`config.mk`:
```
export PLATFORM = ihp-sg13g2
export DESIGN_NAME = mem_access_unit
export DESIGN_NICKNAME = d
export VERILOG_FILES = /design/src/rtl/mem_access_unit.sv
export SDC_FILE = /design/constraint.sdc
export NUM_CORES = 1
export LEC_CHECK = 0
export BUFFER_PORTS_ARGS = -buffer_cell sg13g2_buf_1
export CAP_MARGIN = 5
export CORE_UTILIZATION = 27
export DETAILED_ROUTE_END_ITERATION = 12
export PLACE_DENSITY_LB_ADDON = 0.1
export SETUP_SLACK_MARGIN = 0.05
export SYNTH_ARGS = -nofsm -noshare
export SYNTH_HDL_FRONTEND = slang
export SYNTH_SLANG_ARGS = --single-unit
```
`constraint.sdc`:
```
create_clock -name clka -period 1.18 [get_ports clka]
set_input_delay 0.177 -clock clka [delete_from_list [all_inputs] [get_ports clka]]
set_output_delay 0.177 -clock clka [all_outputs]
set_load 0.05 [all_outputs]
```
`src/rtl/mem_access_unit.sv`:
```
// MEM-stage access unit: byte/half/word loads and stores onto a word RAM.
// Sub-word stores are read-modify-write since the RAM has no byte enables.
module mem_access_unit #(
  parameter int DATA_WIDTH = 32,
  parameter int ADDR_WIDTH = 10
) (
  input  logic                  clka,
  input  logic                  rsta_n,
  input  logic                  i_req_valid,
  output logic                  o_req_ready,
  input  logic [3:0]            i_op,
  input  logic [31:0]           i_addr,
  input  logic [DATA_WIDTH-1:0] i_wdata,
  output logic [DATA_WIDTH-1:0] o_rdata,
  output logic                  o_rvalid,
  output logic                  o_wdone,
  output logic                  o_fault,
  output logic [ADDR_WIDTH-1:0] o_addra,
  output logic [DATA_WIDTH-1:0] o_dina,
  output logic                  o_wea,
  output logic                  o_ena,
  input  logic [DATA_WIDTH-1:0] i_douta
);

  typedef enum logic [2:0] {
    IDLE, LD, ST, RMW_RD, RMW_WR
  } state_t;

  state_t state, state_nx;

  logic [2:0]            op_q, op_nx;
  logic [1:0]            off_q, off_nx;
  logic [15:0]           wd_q, wd_nx;
  logic                  fault_pend, fault_pend_nx;
  logic [ADDR_WIDTH-1:0] addra_nx;
  logic [DATA_WIDTH-1:0] dina_nx, rdata_nx;
  logic                  wea_nx, ena_nx, rvalid_nx, wdone_nx;

  logic       accept, bad;
  logic [1:0] size, off;
  logic       is_load, is_sw, is_sub;
  logic [7:0]  lane_b;
  logic [15:0] lane_h;
  logic [DATA_WIDTH-1:0] load_val, merged;
  logic unused;

  assign unused = ^{i_addr[31:ADDR_WIDTH+2]};

  assign o_req_ready = rsta_n && (state == IDLE);
  assign accept = i_req_valid && o_req_ready;
  assign size = i_op[1:0];
  assign off = i_addr[1:0];
  assign bad = (size == 2'b10)
             || (i_op[3] && i_op[2])
             || (size == 2'b01 && off[0])
             || (size == 2'b11 && off != 2'b00);
  assign is_load = !i_op[3];
  assign is_sw = i_op[3] && size == 2'b11;
  assign is_sub = i_op[3] && size != 2'b11;

  assign lane_b = i_douta[{off_q, 3'b000} +: 8];
  assign lane_h = off_q[1] ? i_douta[31:16] : i_douta[15:0];

  always_comb begin
    load_val = i_douta;
    unique case (1'b1)
      (op_q[1:0] == 2'b00):
        load_val = {{24{~op_q[2] & lane_b[7]}}, lane_b};
      (op_q[1:0] == 2'b01):
        load_val = {{16{~op_q[2] & lane_h[15]}}, lane_h};
      default: load_val = i_douta;
    endcase
  end

  always_comb begin
    merged = i_douta;
    if (op_q[1:0] == 2'b00)
      merged[{off_q, 3'b000} +: 8] = wd_q[7:0];
    else
      merged[{off_q[1], 4'b0000} +: 16] = wd_q;
  end

  always_comb begin
    state_nx = state;
    op_nx = op_q;
    off_nx = off_q;
    wd_nx = wd_q;
    addra_nx = o_addra;
    dina_nx = o_dina;
    rdata_nx = o_rdata;
    wea_nx = 1'b0;
    ena_nx = 1'b0;
    rvalid_nx = 1'b0;
    wdone_nx = 1'b0;
    fault_pend_nx = 1'b0;
    case (state)
      IDLE: begin
        if (accept && bad) begin
          fault_pend_nx = 1'b1;
        end else if (accept) begin
          addra_nx = i_addr[ADDR_WIDTH+1:2];
          op_nx = i_op[2:0];
          off_nx = off;
          wd_nx = i_wdata[15:0];
          unique case (1'b1)
            is_load: begin
              state_nx = LD;
              ena_nx = 1'b1;
            end
            is_sw: begin
              state_nx = ST;
              dina_nx = i_wdata;
              wea_nx = 1'b1;
            end
            is_sub: begin
              state_nx = RMW_RD;
              ena_nx = 1'b1;
            end
            default: state_nx = IDLE;
          endcase
        end
      end
      LD: begin
        rdata_nx = load_val;
        rvalid_nx = 1'b1;
        state_nx = IDLE;
      end
      ST: begin
        wdone_nx = 1'b1;
        state_nx = IDLE;
      end
      RMW_RD: begin
        dina_nx = merged;
        wea_nx = 1'b1;
        state_nx = RMW_WR;
      end
      RMW_WR: begin
        wdone_nx = 1'b1;
        state_nx = IDLE;
      end
      default: state_nx = IDLE;
    endcase
  end

  always_ff @(posedge clka or negedge rsta_n) begin
    if (!rsta_n) begin
      state <= IDLE;
      op_q <= '0;
      off_q <= '0;
      wd_q <= '0;
      fault_pend <= 1'b0;
      o_fault <= 1'b0;
      o_addra <= '0;
      o_dina <= '0;
      o_rdata <= '0;
      o_wea <= 1'b0;
      o_ena <= 1'b0;
      o_rvalid <= 1'b0;
      o_wdone <= 1'b0;
    end else begin
      state <= state_nx;
      op_q <= op_nx;
      off_q <= off_nx;
      wd_q <= wd_nx;
      fault_pend <= fault_pend_nx;
      o_fault <= fault_pend;
      o_addra <= addra_nx;
      o_dina <= dina_nx;
      o_rdata <= rdata_nx;
      o_wea <= wea_nx;
      o_ena <= ena_nx;
      o_rvalid <= rvalid_nx;
      o_wdone <= wdone_nx;
    end
  end

endmodule

```
Word-level counts from Yosys, hierarchy flattened --
Index checks and enable logic that the tools add are counted.
Word-level totals: register bits 104, output and inout port bits 80
Operators by class: equality and inequality tests 12, $add $sub $neg 2, shift-type cells 5, reduce and logical (&&, ||, !) cells 21, bitwise gates (word level) 4, muxes and demuxes 25
Operators with widths (number):
- $mux W32 | 4
- $pmux W32 S2 | 2
- $bwmux W32 | 2
- $shift A16 B7 Y32 const A | 1
- $shift A8 B7 Y32 const A | 1
- $shiftx A16 B7 Y32 | 1
- $shiftx A32 B6 Y8 | 1
- $shiftx A8 B7 Y32 | 1
- $mux W16 | 1
- $neg A5 Y7 | 2
- $mux W1 | 11
- $logic_and A1 B1 Y1 | 8
- $ne A2 B2 Y1 const B | 4
- $eq A3 B2 Y1 const B | 2
- $mux W3 | 2
- $pmux W2 S3 | 1
- $pmux W3 S2 | 1
- $eq A2 B1 Y1 const B | 2
- $eq A2 B2 Y1 const B | 2
- $reduce_and A4 Y1 | 1
- $reduce_bool A2 Y1 | 2
- $reduce_or A2 Y1 | 2
- $eq A3 B1 Y1 const B | 1
- $eq A3 B3 Y1 const B | 1
- other kinds (9) | 13

Depth between registers and ports, before layout --
Gate-level depths: netlist of the first run.
word-level depth 7, depth in mapped cells 8, mapped depth without buffers 6

Worst setup path before layout of the first run --
OpenSTA, ideal clock, no wires.
path type input-to-reg, start point input i_addr[1], end point register o_dina[10], data required time 1059 ps, setup time 121 ps, stages 7, data arrival time 967 ps, slack 93 ps, path buffers 2, cell sequence nand2b_1 -> a221oi_1 -> nand3_1 -> a21o_1 -> buf_8 -> buf_16 -> mux2_1
Between the ends: longest elaborated chain between the ends 6
Ends and longest elaborated chain:
- from (decl) | line 12 | input logic [31:0] i_addr,
- $reduce_bool A2 Y1 | line 56 | || (size == 2'b11 && off != 2'b00);
- $logic_and A1 B1 Y1 | line 56
- $logic_or A1 B1 Y1 | line 56
- $logic_and A1 B1 Y1 | line 98 | if (accept && bad) begin
- $ne A2 B2 Y1 (no line)
- $reduce_and A4 Y1 (no line)
- to (signal assigned) | line 168 | o_dina <= dina_nx;
- to (decl) | line 19 | output logic [DATA_WIDTH-1:0] o_dina,
Every way passes these cells. A chain may end at the register's enable or synchronous reset.

Final worst setup path of the first run --
start point register state[0], end point output o_req_ready
Between the ends: longest elaborated chain between the ends 2
Ends and longest elaborated chain:
- from (decl) | line 29 | state_t state, state_nx;
- from (signal assigned) | line 161 | state <= state_nx;
- $logic_not A3 Y1 | line 49 | assign o_req_ready = rsta_n && (state == IDLE);
- $logic_and A1 B1 Y1 | line 49
- to (decl) | line 10 | output logic o_req_ready,
Every way passes these cells.

==> results of run 1 <==
cell usage after synthesis (8+ instances only):
master	count
inv_1	29
nor2b_1	14
a21o_1	12
o21ai_1	49
a22oi_1	47
dfrbpq_1	104
nand2_1	76
buf_4	8
buf_1	14
a21oi_1	21
buf_2	18
mux2_1	77
nand2b_1	19
nand3_1	51
kinds of logic after synthesis:
group,after synthesis
buffers and inverters,75
XOR/XNOR,1
multiplexers,82
AO/OA/AOI/OAI,132
AND/OR/NAND/NOR,178
flip-flops,104
layer usage:
metal | routed length [um] | vias up | GRT usage, %
Metal1 | - | 2624 | -
Metal2 | 15170 | 2296 | 17.73
Metal3 | 13340 | 81 | 12.26
Metal4 | 493 | 0 | 0.02490
Metal5 | 0 | - | 0
registers in the layout, indices dropped and copies added, names as in the netlist:
name / flops
fault_pend: 1
o_addra: 10
o_dina: 32
o_ena: 1
o_fault: 1
o_rdata: 32
o_rvalid: 1
o_wdone: 1
o_wea: 1
off_q: 2
op_q: 3
state: 3
wd_q: 16
power groups by stage:
stage / Combinational [mW] / Clock (mW) / Sequential (mW)
CTS: 4.38 / 3.24 / 6.67
floorplan: 1.59 / 0 / 8.00
finish: 4.41 / 3.16 / 6.65
global route: 4.75 / 3.39 / 6.77
detailed placement: 4.31 / 0 / 6.69
global placement: 4.27 / 0 / 6.68
through the flow:
step | std cells | worst slack (ps)
after global routing | 840 | -30.68
after CTS | 834 | 14.14
after detailed placement | 803 | -157.1
after global placement | 803 | -126.8
final | 840 | 50.41
after floorplan | 572 | 92.61
layout by cell type, fill, tap and decap left out, types with 12 or more instances in the layout:
cell,synthesis,layout
nand2_1,76,67
a21o_1,12,12
nand3_1,51,51
buf_2,18,27
a21oi_1,21,21
a22oi_1,47,47
inv_1,29,36
mux2_1,77,77
dfrbpq_1,104,99
o21ai_1,49,49
nand2b_1,19,18
buf_1,14,227
buf_16,3,16
buf_8,2,26
layout make-up:
class / count / area (um2)
clock buffer: 17 / 749.3
clock inverter: 8 / 43.55
fill: 2475 / 24280
inverter: 30 / 166.9
multi-input combinational: 393 / 4429
sequential: 104 / 5104
timing repair buffer: 288 / 2613
worst min path at each step:
stage,start,endpoint,cells past startpoint
finish,i_addr[7],o_addra[5],2
global route,i_addr[7],o_addra[5],2
CTS,i_addr[7],o_addra[5],2
detailed placement,fault_pend,o_fault,0
global placement,fault_pend,o_fault,0
floorplan,fault_pend,o_fault,0
what timing repair did:
action                                  4_1_cts  5_1_grt
hold buffers                                  0        0
setup buffers                                 6        6
endpoints found under the setup margin       29       87
gates resized for setup                      22       43
pin swaps                                    11       12
==> summary.txt, run 1 <==
STA
  • Clock skew: 9.879 ps
  • Tcrit/Tclk final: 95.73%
  • Max-fanout violation count: 1
  • RSZ-0062 raised after global routing: yes
  • Final setup fails: 0
  • F_max: approximately 0.89 GHz
  • Setup TNS: 0 ps
  • Slew @ Worst Pin: 241.8 ps
  • Fin. Hold Viols: 0
  • Min Hold Slack: 61.41 ps
  • Slew HR: 90.36%
  • Slew Limit Fails: 0
  • Final Critical Period: 1130 ps

Worst setup path
  • Number of cells on the critical path: 5
  • Critical R2R Capture: o_dina[24]
  • CP Data Required Time: 1000 ps
  • Crit Path Category: flip-flop to output pin
  • Bufs and invs on worst path: 3
  • Worst setup path end: o_req_ready
  • Critical-path cell list: buf_2 > nor3_2 > buf_2 > and2_2 > buf_8
  • Most used cell, CP: buf_2
  • Worst Setup Start Kind: flip-flop
  • Crit Path Max Fanout: 3
  • Reg2reg path depth: 7
  • Origin of the critical flop-to-flop path: off_q[0]
  • Reg-to-reg slack, setup: 50 ps
  • Worst setup startpoint: state[0]
  • Largest delay share family, worst path: buffers and inverters
  • CP endpoint kind: output pin
  • Max incr delay on CP: roughly 170 ps
  • Slowest-stage cell, CP: dfrbpq_1
  • Crit path DAT: 950 ps

Power
  • Power Dens Cells: 1085 nW/um2
  • Comb power frac: between 30 and 40%
  • LEAKAGE: 1587 nW
  • Final Total Pwr: between 10 and 15 mW
  • Register share of total power: between 40% and 50%
  • Switch Pwr: 4.424 mW
  • Worst IR drop on VDD: between 20000 and 30000 uV
  • Sw frac: about 31%
  • Clock share of power: around 22%
  • Internal: 9.798 mW

Global routing
  • Initial antenna violation count: 0
  • Number of global-route vias before repair: around 5400
  • First-pass GRT wire length: 42020 um
  • Total GRT Usage: approximately 7.4%
  • GR Overflow Total: 0
  • Largest net degree at the start of global routing: 17

Detailed routing
  • Average routed wire per standard cell: 34.53 um
  • Number of DRC markers in iteration 0: 224
  • Vias/cell: 5.954
  • TritonRoute pass-1 iters: 4
  • Via count: 5001
  • Routed Antenna Nets: 0
  • DRC: 0
  • Routed WL: a little under 30000 um

Yosys
  • Flops & latches, synth: 104
  • Post-synthesis compound-gate area fraction: 13.17%
  • Mapped Nets: 675
  • Mapped Area: 10180 um2
  • Xor and xnor area share after synthesis: 0.1426%
  • Largest family of logic cells by synthesized area: multiplexers
  • YS warnings: 1
  • Simple-gate share of the synthesized area: between 10 and 15%
  • Yosys top cell area share: 50.05%
  • Post-synthesis sequential area ratio: 50.05%
  • Yosys cell types: 32
  • Synth top area cells: dfrbpq_1 (50%), mux2_1 (14%), nand2_1 (5.4%)
  • Synthesized area per cell: 17.80 um2
  • Ys flop type: dfrbpq_1
  • Area leader, netlist: dfrbpq_1
  • Cells after Synth: 572
  • Post-synthesis mux area share: around 15%

Hold path
  • Path type of the worst min-delay path: input port to flip-flop

Die
  • Die W: between 200 and 250 um
  • IO Count: 183
  • Row cnt: 51
  • Die height: between 200 and 250 um
  • Initial Util: 27.23%
  • Die footprint: 52520 um2
  • # Taps: 0
  • Core region area: around 37000 um2

Clock network
  • # clock sinks: 104
  • Root buffer cell: buf_8
  • Clk pin slew, worst setup/hold paths: 30 ps
  • Number of H-tree levels: 4
  • CTS Buffer Depth: 2
  • TritonCTS clock tree: built
  • Cts bufs inserted: 17
  • Worst-Skew Late Latency: between 300 and 400 ps

Job
  • Max-cap violations: 0

Run status
  • Outcome: finished with violations
  • Violated checks: max-fanout violations

Cells and area
  • Design Area, Final: 13110 um2
  • Share of cells above drive strength 1: 13.69%
  • Antenna cell count: 0
  • Final #Nets: 937
  • Post-Route Utilization: about a third
  • Synth-to-layout area growth: 28.73%

Placement
  • Post-DP Area: 11940 um2
  • Hpwl dp: 24150 um
  • Port-buffer cells: 162
  • Placer Congestion: 0.5302
Note: power is estimated with default switching activity, not from simulation.
==> run 2: changes to the inputs <==
--- a/config.mk
+++ b/config.mk
@@ -10,7 +10,8 @@
 export CORE_UTILIZATION = 27
 export DETAILED_ROUTE_END_ITERATION = 12
 export PLACE_DENSITY_LB_ADDON = 0.1
-export SETUP_SLACK_MARGIN = 0.05
+export RECOVER_POWER = 100
+export SETUP_SLACK_MARGIN = 0.1
 export SYNTH_ARGS = -nofsm -noshare
 export SYNTH_HDL_FRONTEND = slang
 export SYNTH_SLANG_ARGS = --single-unit
==> run 2 against run 1 <==
  * The flow still finishes with violations (max-fanout violations)
  * Clock skew is 13 ps higher
  * First-iteration DRC count fell by 19%
  * Cell area up 7.0%
  * Fmax decreased by 4.1%
  * Hold slack better by 19 ps
  * Non-clock buffer count increased by 47
  * Global-route usage is the same
  * Utilization rose by 2.5 points
  * Critical path type is now flip-flop to flip-flop
  * Highest routed layer unchanged
==> summary.txt, run 2 (synthesized netlist as in run 1, its figures left out) <==
Run status
  • Outcome: finished with violations
  • Violated checks: max-fanout violations

Detailed routing
  • Average routed wire per standard cell: 33.45 um (-3.1%)
  • Via count: 5180 (+3.6%)
  • Number of DRC markers in iteration 0: 182 (-19%)
  • DRC: 0 (unchanged)
  • TritonRoute pass-1 iters: 4 (unchanged)
  • Routed WL: 29670 um (+2.3%)
  • Routed Antenna Nets: 0 (unchanged)
  • Vias/cell: 5.840 (-1.9%)

Global routing
  • GR Overflow Total: 0 (unchanged)
  • First-pass GRT wire length: 42090 um (+0.17%)
  • Largest net degree at the start of global routing: 17 (unchanged)
  • Total GRT Usage: 7.375% (unchanged)
  • Number of global-route vias before repair: 5465 (+1.6%)
  • Initial antenna violation count: 0 (unchanged)

Worst setup path
  • CP Data Required Time: 1370 ps (+370 ps)
  • Worst Setup Start Kind: flip-flop
  • CP endpoint kind: flip-flop
  • Crit path DAT: 1360 ps (+410 ps)
  • Crit Path Category: flip-flop to flip-flop
  • Crit Path Max Fanout: 7 (+4)

Die
  • Row cnt: 51 (unchanged)
  • Die footprint: 52520 um2 (unchanged)
  • Initial Util: 27.23% (unchanged)
  • Die height: 229.2 um (unchanged)
  • Core region area: 37380 um2 (unchanged)
  • Die W: 229.2 um (unchanged)
  • # Taps: 0 (unchanged)
  • IO Count: 183 (unchanged)

STA
  • Max-fanout violation count: 1 (unchanged)
  • Slew @ Worst Pin: 249.0 ps (+7.231 ps)
  • Post-layout worst setup margin: 1.731 ps (-48.68 ps)
  • Slew HR: 90.07% (-0.29 points)
  • Slew Limit Fails: 0 (unchanged)
  • RSZ-0062 raised after global routing: yes
  • Setup TNS: 0 ps (unchanged)
  • Fin. Hold Viols: 0 (unchanged)
  • Tcrit/Tclk final: 99.85% (+4.1 points)
  • Clock skew: 22.74 ps (+12.86 ps)
  • Final Critical Period: 1178 ps (+48.68 ps)
  • Min Hold Slack: 80.08 ps (+18.67 ps)
  • Final setup fails: 0 (unchanged)
  • F_max: 0.8487 GHz (-4.1%)

Power
  • Switch Pwr: 4.503 mW (+1.8%)
  • Comb power frac: 32.7% (+1.7 points)
  • Sw frac: 30.86% (-0.25 points)
  • Clock share of power: 21.6% (-0.6 points)
  • Register share of total power: 45.7% (-1.1 points)
  • Worst IR drop on VDD: 18150 uV (-32%)
  • Final Total Pwr: 14.59 mW (+2.6%)
  • LEAKAGE: 1552 nW (-2.2%)
  • Internal: 10.09 mW (+3.0%)
  • Power Dens Cells: 1041 nW/um2 (-4.1%)

Placement
  • Placer Congestion: 0.5264 (-0.72%)
  • Port-buffer cells: 162 (unchanged)
  • Post-Place Setup Slack: -259.9 ps (-102.7 ps)
  • Hpwl dp: 24510 um (+1.5%)

Clock network
  • Worst-Skew Late Latency: 310 ps (about the same)
  • Cts bufs inserted: 17 (unchanged)
  • Clk pin slew, worst setup/hold paths: 30 ps (about the same)
  • # clock sinks: 104 (unchanged)
  • TritonCTS clock tree: built
  • CTS Buffer Depth: 2 (unchanged)
  • Root buffer cell: buf_8
  • Number of H-tree levels: 4 (unchanged)

Cells and area
  • Post-Route Utilization: 37.51% (+2.5 points)
  • Share of cells above drive strength 1: 15.45% (+1.8 points)
  • Antenna cell count: 0 (unchanged)
  • Final #Nets: 984 (+5.0%)
  • Most frequent cells in the layout: buf_1 (239), dfrbpq_1 (99), mux2_1 (77), nand2_1 (67), nand3_1 (51)
  • Most common cell after layout, fill and taps aside: buf_1
  • Top Registers: o_dina x32, o_rdata x32, wd_q x16
  • Synth-to-layout area growth: 37.73%

Hold path
  • Path type of the worst min-delay path: input port to flip-flop

Job
  • Max-cap violations: 0 (unchanged)
-- run 2: worst paths after layout --
path | to | slack, ps | startpoint | cells past startpoint
setup / recovery | o_rdata[30] | 2 | off_q[1] | 7
hold / removal | wd_q[12] | 80 | i_wdata[12] | 2
setup reg to reg | o_rdata[30] | 2 | off_q[1] | 7
hold reg to reg | o_fault | 200 | fault_pend | 0
max in group asynchronous | o_dina[12] | 250 | rsta_n | 6
min in group asynchronous | fault_pend | 290 | rsta_n | 2
-- run 2: cell type report --
type	instances	area, um2
Fill cell	2415	23360
Sequential cell	104	5104
Multi-Input combinational cell	393	4434
Timing Repair Buffer	335	3525
Clock buffer	17	749.3
Inverter	30	165.1
Clock inverter	8	43.55
-- run 2: power by group through the flow --
stage	Clock [mW]	Combinational, mW	Sequential (mW)
CTS	3.24	4.54	6.67
global route	3.38	5.11	6.77
finish	3.15	4.78	6.66
floorplan	0	1.59	8.00
detailed placement	0	4.41	6.69
global placement	0	4.38	6.68
-- run 2: metal layers --
metal   vias to the layer above  routed length [um]  track usage (%)  share of wire (%)
Metal1                     2717                   -                -                  -
Metal2                     2399               15410            17.51                 52
Metal3                       64               13770            12.42                 46
Metal4                        0                 486          0.03320                1.6
Metal5                        -                   0                0                  0
-- run 2: per-stage QoR --
step	std cells	area [um2]
floorplan	572	10180
global placement	820	12140
detailed placement	823	12160
CTS	861	13280
global route	887	14020
finish	887	14020
-- run 2: what timing repair did --
action | CTS | global route
hold buffers | 0 | 11
pin swaps | 10 | 22
endpoints found under the setup margin | 71 | 93
resized for setup | 43 | 56
setup buffers | 13 | 15
hold endpoints to repair | 0 | 11
-- run 2: worst max-delay path: stages, from the launching register on --
cell      delay (ps)
dfrbpq_2         240
buf_8            110
buf_8             70
mux2_1           150
a22oi_1           80
or3_2            260
buf_8            110
nand3_1           30
